[src/rtl/seven_seg_scan_driver.sv]
// seven_seg_scan_driver
//   Multiplexed seven-segment display driver. Captures a binary value and shows
//   it in hex (immediately) or decimal (after an iterative shift-add-3
//   conversion), scans the digits one at a time, and can replace the value
//   with a blinking "End" message.
//
// Ports
//   clock     : single clock, rising edge
//   reset     : synchronous, active-high
//   bin_in    : binary value to display
//   load      : capture bin_in/mode_sel when not busy
//   mode_sel  : 0 = hex, 1 = decimal
//   disp_end  : level, show blinking "End"
//   seg_n     : active-low segments {g,f,e,d,c,b,a}
//   dig_en_n  : active-low one-hot digit enable, bit 0 = rightmost digit
//   busy      : decimal conversion in progress
//   ovf       : last decimal value did not fit in NUM_DIGITS digits
module seven_seg_scan_driver #(
    parameter int NUM_DIGITS = 4,
    parameter int BIN_W      = 16,
    parameter int SCAN_DIV   = 50000,
    parameter int BLINK_DIV  = 25000000
) (
    input  logic                  clock,
    input  logic                  reset,
    input  logic [BIN_W-1:0]      bin_in,
    input  logic                  load,
    input  logic                  mode_sel,
    input  logic                  disp_end,
    output logic [6:0]            seg_n,
    output logic [NUM_DIGITS-1:0] dig_en_n,
    output logic                  busy,
    output logic                  ovf
);

    // BCD digits needed to hold any BIN_W-bit value (floor(W*log10 2)+1,
    // exact for W <= 33); the conversion register is at least NUM_DIGITS wide
    // so digits above NUM_DIGITS flag overflow.
    localparam int BCD_D  = (BIN_W * 3) / 10 + 1;
    localparam int DD     = (BCD_D > NUM_DIGITS) ? BCD_D : NUM_DIGITS;
    localparam int HEX_W  = 4 * NUM_DIGITS;
    localparam int IDX_W  = $clog2(NUM_DIGITS);
    localparam int SC_W   = $clog2(SCAN_DIV);
    localparam int BL_W   = $clog2(BLINK_DIV);
    localparam int STEP_W = (BIN_W > 1) ? $clog2(BIN_W) : 1;

    // Digit symbols: 0..15 are hex values, then the special glyphs.
    localparam logic [4:0] SYM_D     = 5'd13;
    localparam logic [4:0] SYM_E     = 5'd14;
    localparam logic [4:0] SYM_DASH  = 5'd16;
    localparam logic [4:0] SYM_N     = 5'd17;
    localparam logic [4:0] SYM_BLANK = 5'd18;

    typedef enum logic {
        S_IDLE,
        S_CONV
    } state_t;

    function automatic logic [6:0] enc(input logic [4:0] s);
        logic [6:0] r;
        case (s)
            5'd0:    r = 7'b1000000;
            5'd1:    r = 7'b1111001;
            5'd2:    r = 7'b0100100;
            5'd3:    r = 7'b0110000;
            5'd4:    r = 7'b0011001;
            5'd5:    r = 7'b0010010;
            5'd6:    r = 7'b0000010;
            5'd7:    r = 7'b1111000;
            5'd8:    r = 7'b0000000;
            5'd9:    r = 7'b0010000;
            5'd10:   r = 7'b0001000;
            5'd11:   r = 7'b0000011;
            5'd12:   r = 7'b1000110;
            5'd13:   r = 7'b0100001;
            5'd14:   r = 7'b0000110;
            5'd15:   r = 7'b0001110;
            5'd16:   r = 7'b0111111;
            5'd17:   r = 7'b0101011;
            default: r = 7'b1111111;
        endcase
        return r;
    endfunction

    state_t                       state, state_nxt;
    logic [STEP_W-1:0]            step_cnt, step_nxt;
    logic [BIN_W-1:0]             sh, sh_nxt;
    logic [4*DD-1:0]              bcd, bcd_nxt, bcd_adj, bcd_step;
    logic                         conv_ovf;
    logic [NUM_DIGITS-1:0][4:0]   digits, digits_nxt;
    logic                         ovf_nxt;
    logic [HEX_W-1:0]             hex_val;

    logic [SC_W-1:0]              scan_cnt, scan_nxt;
    logic [IDX_W-1:0]             idx, idx_nxt;
    logic [BL_W-1:0]              blink_cnt, blink_nxt;
    logic                         blink_on, blink_on_nxt;
    logic [4:0]                   sym;
    logic [6:0]                   seg_nxt;
    logic [NUM_DIGITS-1:0]        en_nxt;

    assign busy    = (state == S_CONV);
    assign hex_val = HEX_W'(bin_in);

    // One double-dabble iteration: add 3 to every BCD digit >= 5, then shift
    // the next binary bit in at the bottom.
    always_comb begin
        bcd_adj = bcd;
        for (int i = 0; i < DD; i++) begin
            if (bcd[4*i +: 4] >= 4'd5)
                bcd_adj[4*i +: 4] = bcd[4*i +: 4] + 4'd3;
        end
        bcd_step = {bcd_adj[4*DD-2:0], sh[BIN_W-1]};
        conv_ovf = 1'b0;
        for (int i = NUM_DIGITS; i < DD; i++) begin
            if (bcd_step[4*i +: 4] != 4'd0)
                conv_ovf = 1'b1;
        end
    end

    // Capture / conversion FSM next-state.
    always_comb begin
        state_nxt  = state;
        step_nxt   = step_cnt;
        sh_nxt     = sh;
        bcd_nxt    = bcd;
        digits_nxt = digits;
        ovf_nxt    = ovf;
        case (state)
            S_IDLE: begin
                if (load) begin
                    if (mode_sel) begin
                        state_nxt = S_CONV;
                        step_nxt  = '0;
                        sh_nxt    = bin_in;
                        bcd_nxt   = '0;
                    end else begin
                        for (int i = 0; i < NUM_DIGITS; i++)
                            digits_nxt[i] = {1'b0, hex_val[4*i +: 4]};
                        ovf_nxt = 1'b0;
                    end
                end
            end
            S_CONV: begin
                bcd_nxt  = bcd_step;
                sh_nxt   = sh << 1;
                step_nxt = step_cnt + 1'b1;
                // Last bit: the display only changes here, so a conversion
                // never shows a partial result.
                if (step_cnt == STEP_W'(BIN_W - 1)) begin
                    state_nxt = S_IDLE;
                    ovf_nxt   = conv_ovf;
                    for (int i = 0; i < NUM_DIGITS; i++)
                        digits_nxt[i] = conv_ovf ? SYM_DASH : {1'b0, bcd_step[4*i +: 4]};
                end
            end
            default: state_nxt = S_IDLE;
        endcase
    end

    // Scan, blink and output next-state. Outputs are registered from the
    // post-edge index and digit contents so enable and segments move together;
    // blanking uses the phase of the cycle being sampled.
    always_comb begin
        scan_nxt = scan_cnt + 1'b1;
        idx_nxt  = idx;
        if (scan_cnt == SC_W'(SCAN_DIV - 1)) begin
            scan_nxt = '0;
            idx_nxt  = (idx == IDX_W'(NUM_DIGITS - 1)) ? '0 : idx + 1'b1;
        end

        blink_nxt    = blink_cnt;
        blink_on_nxt = blink_on;
        if (!disp_end) begin
            blink_nxt    = '0;
            blink_on_nxt = 1'b1;
        end else if (blink_cnt == BL_W'(BLINK_DIV - 1)) begin
            blink_nxt    = '0;
            blink_on_nxt = ~blink_on;
        end else begin
            blink_nxt = blink_cnt + 1'b1;
        end

        if (disp_end) begin
            case (int'(idx_nxt))
                0:       sym = SYM_D;
                1:       sym = SYM_N;
                2:       sym = SYM_E;
                default: sym = SYM_BLANK;
            endcase
        end else begin
            sym = digits_nxt[idx_nxt];
        end

        seg_nxt = (disp_end && !blink_on) ? 7'b1111111 : enc(sym);
        en_nxt  = ~(NUM_DIGITS'(1) << idx_nxt);
    end

    always_ff @(posedge clock) begin
        if (reset) begin
            state     <= S_IDLE;
            step_cnt  <= '0;
            sh        <= '0;
            bcd       <= '0;
            digits    <= '0;
            ovf       <= 1'b0;
            scan_cnt  <= '0;
            idx       <= '0;
            blink_cnt <= '0;
            blink_on  <= 1'b1;
            seg_n     <= 7'b1000000;
            dig_en_n  <= ~NUM_DIGITS'(1);
        end else begin
            state     <= state_nxt;
            step_cnt  <= step_nxt;
            sh        <= sh_nxt;
            bcd       <= bcd_nxt;
            digits    <= digits_nxt;
            ovf       <= ovf_nxt;
            scan_cnt  <= scan_nxt;
            idx       <= idx_nxt;
            blink_cnt <= blink_nxt;
            blink_on  <= blink_on_nxt;
            seg_n     <= seg_nxt;
            dig_en_n  <= en_nxt;
        end
    end

endmodule

[config.mk]
export PLATFORM = asap7
export DESIGN_NAME = seven_seg_scan_driver
export DESIGN_NICKNAME = d
export VERILOG_FILES = /design/src/rtl/seven_seg_scan_driver.sv
export SDC_FILE = /design/constraint.sdc
export NUM_CORES = 1
export LEC_CHECK = 0
export ABC_AREA = 1
export ABC_CLOCK_PERIOD_IN_PS = 510
export BUFFER_PORTS_ARGS = -buffer_cell BUFx2_ASAP7_75t_R
export CORE_ASPECT_RATIO = 1.75
export CORE_MARGIN = 1
export CORE_UTILIZATION = 50
export CORNER = TC
export DETAILED_ROUTE_END_ITERATION = 8
export PLACE_DENSITY = 0.69
export SLEW_MARGIN = 20
export SYNTH_ARGS = -nofsm -noshare
export SYNTH_HDL_FRONTEND = slang
export SYNTH_SLANG_ARGS = --single-unit
[constraint.sdc]
# times in ps, capacitances in fF
create_clock -name clock -period 510 [get_ports clock]
set_input_delay 102 -clock clock [delete_from_list [all_inputs] [get_ports clock]]
set_output_delay 102 -clock clock [all_outputs]
set_load 10 [all_outputs]
==> flow_summary_export.csv, run 1 <==
group,metric,value,unit
power_and_ir_drop,vdd_ir_drop_max,2.91,mV
cells_and_area,instances_no_fill,1039,
timing,hold_slack,55.8,ps
setup_path,worst-r2r-setup-slack,51,ps
clock_tree,clock_latency,85,ps
die,die_x,12.8,um
logic_synthesis,ys_warn_count,1,
timing,period_share,0.900,
clock_tree,h-tree-depth,4,
logic_synthesis,ys_types,34,
logic_synthesis,synth_seq_cells,117,
clock_tree,cts_sinks,117,
power_and_ir_drop,total_power,0.708,mW
timing,fin_crit,459,ps
setup_path,path_cells,"AOI21x1 -> XOR2x2 -> INVx2 -> NOR2x2 -> NAND2x2 -> NAND2x1 -> OA21x2 -> NAND2x1 -> NAND2x1 -> INVx1 -> OAI21x1 -> INVx1 -> AOI21x1 -> NAND2x1 -> AOI21x1",
clock_tree,ctsRootBufferMaster,"BUFx4",
clock_tree,post-cts-setup-buffer-count,0,
die,rows,69,
clock_tree,cts.clk_slew.worst_paths,14,ps
drt,ant_nets,0,
drt,first_pass_iters,4,
setup_path,setup.worst_path.start,"bcd[12]",
setup_path,crit_end,"seg_n[4]",
placement,dp.cells,1008,
cells_and_area,final_nets,910,
setup_path,crit-reg2reg-capture,"seg_n[4]",
logic_synthesis,synth_compound_area_frac,0.254,
clock_tree,clockBufferDepth,2,
clock_tree,cts_hold_buf,0,
timing,rsz0062_at_grt,"no",
timing,fin_tns_setup,0,ps
setup_path,r2r_cells,15,
setup_path,worst_setup_path_start_kind,"register",
cells_and_area,regArea,34.1,um2
die,die_h,21.0,um
placement,pre_cts_ws,47.6,ps
logic_synthesis,yosys.area_share.simple,0.307,
setup_path,path_depth,15,
timing,setup_ws,50.8,ps
cells_and_area,utilization,0.564,
global_routing,grt_pass1_wl,3080,um
timing,maxSlewHeadroom,0.607,
drt,via_per_inst,6.44,
global_routing,use_m2,0.161,
timing,slew_viol_final,0,
clock_tree,tritoncts,"done",
global_routing,use_m3,0.216,
setup_path,crit_path_end_kind,"register",
placement,portBuffers,33,
drt,drt_wl_total,1880,um
drt,dr.first_iter.drc_count,58,
cells_and_area,multi_input_area,59.9,um2
power_and_ir_drop,p_per_area,6240,nW/um2
setup_path,cp.arrival,525,ps
logic_synthesis,synth_area,103,um2
logic_synthesis,avgSynthCellArea,0.120,um2
cells_and_area,fillers,1141,
power_and_ir_drop,power.leakage,99.7,nW
setup_path,max_stage_delay,66,ps
cells_and_area,diodes,0,
die,coreArea,201,um2
flow_run,maxCapViolations,0,
logic_synthesis,yosys.area_share.adder,0,
placement,dpl_cell_area,108,um2
setup_path,timing.rr.start,"bcd[12]",
timing,max_freq,2180,MHz
placement,dp_hpwl,1450,um
global_routing,grtUsagem4,0.0220,
global_routing,grt.overflow.total,0,
clock_tree,cts_inserted_buffers,17,
setup_path,critical_path.slowest_cell,"DFFHQNx1",
global_routing,grt_busiest_layer,"M3",
cells_and_area,area_growth,10.4,%
min_path,worstHoldStart,"bin_in[7]",
timing,hold_viol_final,0,
die,ios,34,
global_routing,grt_pass1_vias,6721,
cells_and_area,design_area,113,um2
drt,vias,6687,
die,start_util,0.511,
min_path,hold_path_class,"in -> reg",
drt,routedWlPerCell,1.81,um
setup_path,path_buf_inv,3,
setup_path,worst_path_dominant_cell_family,"simple AND/OR/NAND/NOR gates",
timing,worst-slew-pin-transition,126,ps
logic_synthesis,synth_comb_area_leader,"simple AND/OR/NAND/NOR gates",
die,die_area,269,um2
clock_tree,cts_resized,0,
cells_and_area,drive_above_1_share,0.222,
logic_synthesis,synth_nets,875,
timing,fin_skew,5.04,ps
timing,setup_viol,0,
setup_path,required,576,ps
setup_path,crit_top_cell,"NAND2x1",
setup_path,critPathKind,"reg -> reg",
logic_synthesis,syn_inst,854,
drt,drc,0,
logic_synthesis,ys_seq_area_frac,0.332,
global_routing,gr-usage-all-layers,0.0897,
setup_path,crit_fanout,12,
placement,gp_congestion,0.573,
status,status,"complete, no violations",
global_routing,grt_max_degree,30,
logic_synthesis,synthXorXnorAreaFrac,0.0218,
-- report_power, final --
part           internal (mW)  switching [mW]  total (mW)
Sequential             0.285         0.00636       0.291
Clock                  0.210           0.114       0.324
Combinational         0.0315          0.0612      0.0928
-- worst min-delay path: cells and delay by family --
| kind | cells | cell delay [ps] |
|---|---|---|
| compound gates | 1 | 9 |
| buf+inv | 2 | 24 |
| simple gates | 1 | 17 |
-- worst min-delay path by stage --
stage,to,slack [ps],cells after the start
2_1_floorplan,blink_cnt[24],58,1
3_3_place_gp,blink_cnt[24],59,1
3_5_place_dp,blink_cnt[24],60,1
4_1_cts,sh[7],53,4
5_1_grt,sh[11],54,4
6_report,sh[7],56,4
-- cell families (layout without fill, tap and decap cells) --
logic type,count (synthesis),in the layout
AO/OA/AOI/OAI,224,224
buffers and inverters,170,217
XOR/XNOR,14,14
flip-flops,117,117
AND/OR/NAND/NOR,329,329
-- metal layers --
layer,share of wire,wire [um]
M7,0,0
M2,0.34,638
M5,0.031,58
M6,0,0
M4,0.041,78
M3,0.59,1110
-- synth_stat cells --
library cell | n | area [um2]
AND2x2 | 46 | 4.02
AND3x1 | 40 | 3.50
AND4x1 | 3 | 0.306
AND5x1 | 2 | 0.233
AO21x1 | 21 | 1.84
AO22x1 | 12 | 1.57
AO32x1 | 2 | 0.233
AOI211x1 | 1 | 0.175
AOI21x1 | 78 | 9.10
AOI22x1 | 10 | 1.46
BUFx12f | 1 | 0.262
BUFx2 | 27 | 1.97
BUFx3 | 2 | 0.175
BUFx6f | 1 | 0.146
DFFHQNx1 | 117 | 34.1
INVx1 | 132 | 5.77
INVx2 | 6 | 0.350
INVx3 | 1 | 0.0729
NAND2x1 | 106 | 9.27
NAND2x2 | 4 | 0.583
NAND3x1 | 13 | 2.08
NAND3x2 | 3 | 0.875
NOR2x1 | 90 | 7.87
NOR2x2 | 6 | 0.875
NOR3x1 | 7 | 1.12
OA211x2 | 2 | 0.233
OA21x2 | 34 | 3.47
OA22x2 | 3 | 0.437
OAI21x1 | 44 | 5.13
OAI22x1 | 17 | 2.48
OR2x2 | 2 | 0.175
OR3x1 | 7 | 0.612
XNOR2x2 | 3 | 0.481
XOR2x2 | 11 | 1.76
-- placed cells by master, fill, tap and decap left out, drive strengths merged, types with 3 or more instances in the layout --
master / synthesis / final
AND2: 46 / 46
AND3: 40 / 40
AND4: 3 / 3
AO21: 21 / 21
AO22: 12 / 12
AOI21: 78 / 78
AOI22: 10 / 10
BUF: 31 / 74
DFFHQN: 117 / 117
INV: 139 / 143
NAND2: 110 / 110
NAND3: 16 / 16
NOR2: 96 / 96
NOR3: 7 / 7
OA21: 34 / 34
OA22: 3 / 3
OAI21: 44 / 44
OAI22: 17 / 17
OR3: 7 / 7
XNOR2: 3 / 3
XOR2: 11 / 11
-- layout make-up --
cell class              instances  share of cell area
clock buffers                  27              0.0459
inverters                     139              0.0546
repair buffers                 47              0.0325
multi-input cells             567               0.528
flip-flops and latches        117               0.301
well taps                     138              0.0355
clock inverters                 4             0.00257
-- flip-flops by register name (all words and copies together), names as in the netlist, 4 cells and up --
name / count
blink_cnt: 25
scan_cnt: 16
dig_en_n: 4
sh: 16
step_cnt: 4
bcd: 20
digits: 20
seg_n: 7
(Power assumes the default switching activity.)
==> run 2, diff against run 1 <==
CORE_UTILIZATION = 62   (was 50)
PLACE_DENSITY = 0.82   (was 0.69)
==> flow_summary_export.csv, run 2 (synthesis gave the netlist of run 1 again) <==
group,metric,value,unit
status,status,"complete, no violations",
timing,hold_slack,59.2,ps
setup_path,cp.arrival,535,ps
timing,fin_tns_setup,0,ps
setup_path,required,578,ps
timing,setup_viol,0,
power_and_ir_drop,p_switching,0.198,mW
cells_and_area,largest_reg_flops,25,
die,rows,62,
global_routing,grt_max_degree,43,
setup_path,crit_fanout,42,
cells_and_area,final_nets,903,
setup_path,worst_path_dominant_cell_family,"simple AND/OR/NAND/NOR gates",
power_and_ir_drop,pwr-share-comb,0.131,
timing,worst-slew-pin-transition,152,ps
clock_tree,clock_latency,85,ps
global_routing,grt_pass1_wl,3200,um
timing,maxSlewHeadroom,0.526,
setup_path,crit_path_end_kind,"register",
drt,wl_m3,1180,um
power_and_ir_drop,total_power,0.715,mW
clock_tree,cts.clk_slew.worst_paths,16,ps
timing,max_freq,2140,MHz
power_and_ir_drop,power.leakage,98.9,nW
cells_and_area,area_growth,9.99,%
setup_path,path_cells,"BUFx6f -> NAND2x2 -> INVx1 -> AOI21x1 -> OAI21x1 -> AOI21x1 -> OAI21x1 -> OAI21x1 -> NAND2x2 -> NAND2x1 -> NAND2x1 -> NOR2x1 -> NOR2x1 -> AOI21x1",
placement,gp_congestion,0.625,
die,die_h,19.0,um
placement,dp.cells,987,
timing,rsz0062_at_grt,"no",
die,start_util,0.635,
clock_tree,post-cts-setup-buffer-count,0,
cells_and_area,instances_no_fill,1019,
cells_and_area,top_regs,"blink_cnt: 25 flops, bcd: 20 flops, digits: 20 flops",
setup_path,critPathKind,"reg -> reg",
drt,vias,6858,
cells_and_area,diodes,0,
drt,ant_nets,0,
timing,period_share,0.917,
cells_and_area,final_cell_mix,"INVx1 (132), DFFHQNx1 (116), NAND2x1 (106)",
drt,wl_m4,108,um
power_and_ir_drop,sw_frac_of_total,0.277,
die,die_x,11.7,um
power_and_ir_drop,p_per_area,6330,nW/um2
timing,slew_viol_final,0,
die,coreArea,162,um2
drt,drt_wl_total,1960,um
cells_and_area,regMostFlops,"blink_cnt",
min_path,hold_path_class,"in -> reg",
timing,fin_crit,468,ps
cells_and_area,drive_above_1_share,0.217,
clock_tree,cts_hold_buf,0,
cells_and_area,final_common_cell,"INVx1",
flow_run,maxCapViolations,0,
cells_and_area,fillers,809,
power_and_ir_drop,clkPwrFrac,0.463,
drt,dr.first_iter.drc_count,70,
global_routing,gr-usage-all-layers,0.111,
power_and_ir_drop,vdd_ir_drop_max,2.55,mV
global_routing,grt.overflow.total,0,
clock_tree,cts_resized,0,
placement,portBuffers,33,
drt,drc,0,
setup_path,path_buf_inv,2,
power_and_ir_drop,p_int,0.517,mW
timing,fin_skew,5.86,ps
power_and_ir_drop,sequentialPowerShare,0.406,
die,ios,34,
setup_path,critical_path.slowest_cell,"NAND2x2",
clock_tree,cts_sinks,117,
die,die_area,223,um2
setup_path,max_stage_delay,74,ps
timing,hold_viol_final,0,
clock_tree,h-tree-depth,4,
setup_path,worst_setup_path_start_kind,"register",
drt,via_per_inst,6.73,
clock_tree,cts_inserted_buffers,17,
clock_tree,ctsRootBufferMaster,"BUFx4",
drt,first_pass_iters,3,
clock_tree,tritoncts,"done",
global_routing,grt_pass1_vias,6926,
drt,routedWlPerCell,1.92,um
clock_tree,clockBufferDepth,2,
drt,wl_m2,611,um
placement,dp_hpwl,1510,um
## run 2: path summary, 6_finish.rpt
check,cells after the start,from,slack [ps],to
hold reg to reg,1,blink_cnt[24],60,blink_cnt[24]
setup reg to reg,14,busy,42,seg_n[1]
hold / removal,2,reset,59,seg_n[3]
setup / recovery,14,busy,42,seg_n[1]
## run 2: area by class of cell
cell class	count	area [um2]	area share
Inverter	139	6.20	0.0548
Timing Repair Buffer	40	3.13	0.0277
Clock inverter	10	1.37	0.0121
Multi-Input combinational cell	567	59.9	0.530
Tap cell	124	3.62	0.0320
Sequential cell	117	34.1	0.302
Clock buffer	22	4.68	0.0414
## run 2: metal layers
metal,track usage,share of wire
M2,0.197,0.31
M3,0.276,0.60
M4,0.0213,0.055
M5,0.0353,0.029
M6,0,0
M7,0,0
## run 2: through the flow
step	utilization	area [um2]	setup WS, ps
finish	0.699	113	42.1
global route	0.699	113	23.6
CTS	0.699	113	46.7
detailed placement	0.661	107	43.3
global placement	0.661	107	52.6
floorplan	-	103	68.8
## run 2: power by group through the flow
stage | Sequential [mW] | Combinational (mW) | Clock (mW)
after detailed placement | 0.299 | 0.0928 | 0
final | 0.290 | 0.0934 | 0.331
after CTS | 0.291 | 0.0933 | 0.333
after global routing | 0.290 | 0.0972 | 0.342
after global placement | 0.299 | 0.0916 | 0
after floorplan | 0.298 | 0.0807 | 0
==> run 3, diff against run 2 <==
BUFFER_PORTS_ARGS = not set   (was -buffer_cell BUFx2_ASAP7_75t_R)
CORE_UTILIZATION = 64   (was 62)
DONT_BUFFER_PORTS = 1   (was not set)
==> flow_summary_export.csv, run 3 (synthesis gave the netlist of run 1 again) <==
group,metric,value,unit
status,status,"complete, no violations",
timing,fin_crit,469,ps
power_and_ir_drop,vdd_ir_drop_max,3.33,mV
setup_path,critical_path.slowest_cell,"DFFHQNx2",
die,die_area,217,um2
drt,drc,0,
power_and_ir_drop,p_per_area,6480,nW/um2
global_routing,grt_pass1_vias,6688,
timing,fin_skew,7.64,ps
timing,max_freq,2130,MHz
clock_tree,cts_hold_buf,0,
global_routing,grt_max_degree,31,
timing,slew_viol_final,0,
min_path,hold_path_class,"in -> reg",
clock_tree,clock_latency,85,ps
clock_tree,cts_inserted_buffers,17,
cells_and_area,multi_input_area,59.9,um2
die,start_util,0.657,
cells_and_area,regMostFlops,"blink_cnt",
clock_tree,cts_sinks,117,
placement,portBuffers,0,
drt,drt_wl_total,1930,um
setup_path,crit_path_end_kind,"register",
clock_tree,cts.clk_slew.worst_paths,14,ps
clock_tree,post-cts-setup-buffer-count,0,
cells_and_area,design_area,110,um2
die,coreArea,157,um2
placement,dpl_cell_area,105,um2
power_and_ir_drop,power.leakage,96.7,nW
timing,setup_viol,0,
die,die_h,18.8,um
timing,worst-slew-pin-transition,151,ps
die,rows,61,
cells_and_area,final_common_cell,"INVx1",
global_routing,grt_pass1_wl,3150,um
timing,maxSlewHeadroom,0.528,
clock_tree,tritoncts,"done",
setup_path,required,587,ps
clock_tree,ctsRootBufferMaster,"BUFx4",
die,die_x,11.6,um
clock_tree,cts_resized,0,
setup_path,max_stage_delay,91,ps
setup_path,worst_setup_path_start_kind,"register",
setup_path,worst-r2r-setup-slack,41,ps
setup_path,critPathKind,"reg -> reg",
placement,dp_hpwl,1500,um
setup_path,path_cells,"INVx2 -> NAND3x2 -> INVx1 -> OAI21x1 -> OAI21x1 -> NAND2x1 -> AOI21x1 -> NOR2x1 -> OAI21x1 -> NOR2x2 -> NAND2x1 -> INVx1 -> OAI21x1 -> NAND2x1",
drt,first_pass_iters,3,
cells_and_area,diodes,0,
cells_and_area,drive_above_1_share,0.189,
drt,dr.first_iter.drc_count,55,
drt,vias,6795,
timing,period_share,0.920,
drt,via_per_inst,6.89,
clock_tree,clockBufferDepth,2,
cells_and_area,top_regs,"blink_cnt: 25 flops, bcd: 20 flops, digits: 20 flops",
clock_tree,h-tree-depth,4,
cells_and_area,final_cell_mix,"INVx1 (132), DFFHQNx1 (116), NAND2x1 (106)",
cells_and_area,area_growth,7.45,%
setup_path,cp.arrival,547,ps
timing,hold_viol_final,0,
drt,ant_nets,0,
drt,routedWlPerCell,1.96,um
timing,rsz0062_at_grt,"no",
cells_and_area,final_nets,873,
setup_path,crit_fanout,12,
timing,fin_tns_setup,0,ps
cells_and_area,largest_reg_flops,25,
flow_run,maxCapViolations,0,
cells_and_area,regArea,34.1,um2
placement,gp_congestion,0.613,
global_routing,gr-usage-all-layers,0.113,
global_routing,grt.overflow.total,0,
cells_and_area,fillers,791,
setup_path,crit_top_cell,"OAI21x1",
die,ios,34,
run 3: power breakdown:
group          switching (mW)  internal (mW)
sequential            0.00682          0.285
combinational          0.0580         0.0276
clock                   0.114          0.224
total                   0.179          0.536
run 3: layer usage:
metal  vias to the layer above  global-route usage  wire, um
M7                           -                   0         0
M6                           0                   0         0
M5                           0              0.0384        67
M4                          46              0.0242       120
M3                         304               0.280      1150
M2                        3695               0.196       591
M1                        2750                   -         -
run 3: stage by stage:
stage	util	std cells	hold WS [ps]	total power [mW]	worst slack, ps
2_1_floorplan	-	854	57.7	0.379	68.8
3_3_place_gp	0.669	955	59.9	0.383	51.5
3_5_place_dp	0.669	955	60.0	0.385	42.2
4_1_cts	0.705	986	16.4	0.717	42.4
5_1_grt	0.705	986	11.0	0.728	18.1
6_report	0.705	986	14.6	0.715	40.8
run 3: final cells by class:
cell class              count  share of cell area
repair buffers             10             0.00792
well taps                 122              0.0322
flip-flops and latches    117               0.309
inverters                 139              0.0561
multi-input cells         567               0.543
clock inverters             3             0.00224
clock buffers              28              0.0499
run 3: final timing paths:
| path | from | to | cells after the start |
|---|---|---|---|
| setup / recovery | busy | seg_n[6] | 14 |
| hold reg to reg | blink_cnt[24] | blink_cnt[24] | 1 |
| hold / removal | reset | digits[18] | 1 |
| setup reg to reg | busy | seg_n[6] | 14 |
run 3: critical path: cells and delay by family, from the launching register on:
| kind | cells | cell delay, ps |
|---|---|---|
| AND/OR/NAND/NOR | 6 | 118 |
| flip-flops | 1 | 91 |
| AO/OA/AOI/OAI | 5 | 139 |
| buffers and inverters | 3 | 110 |
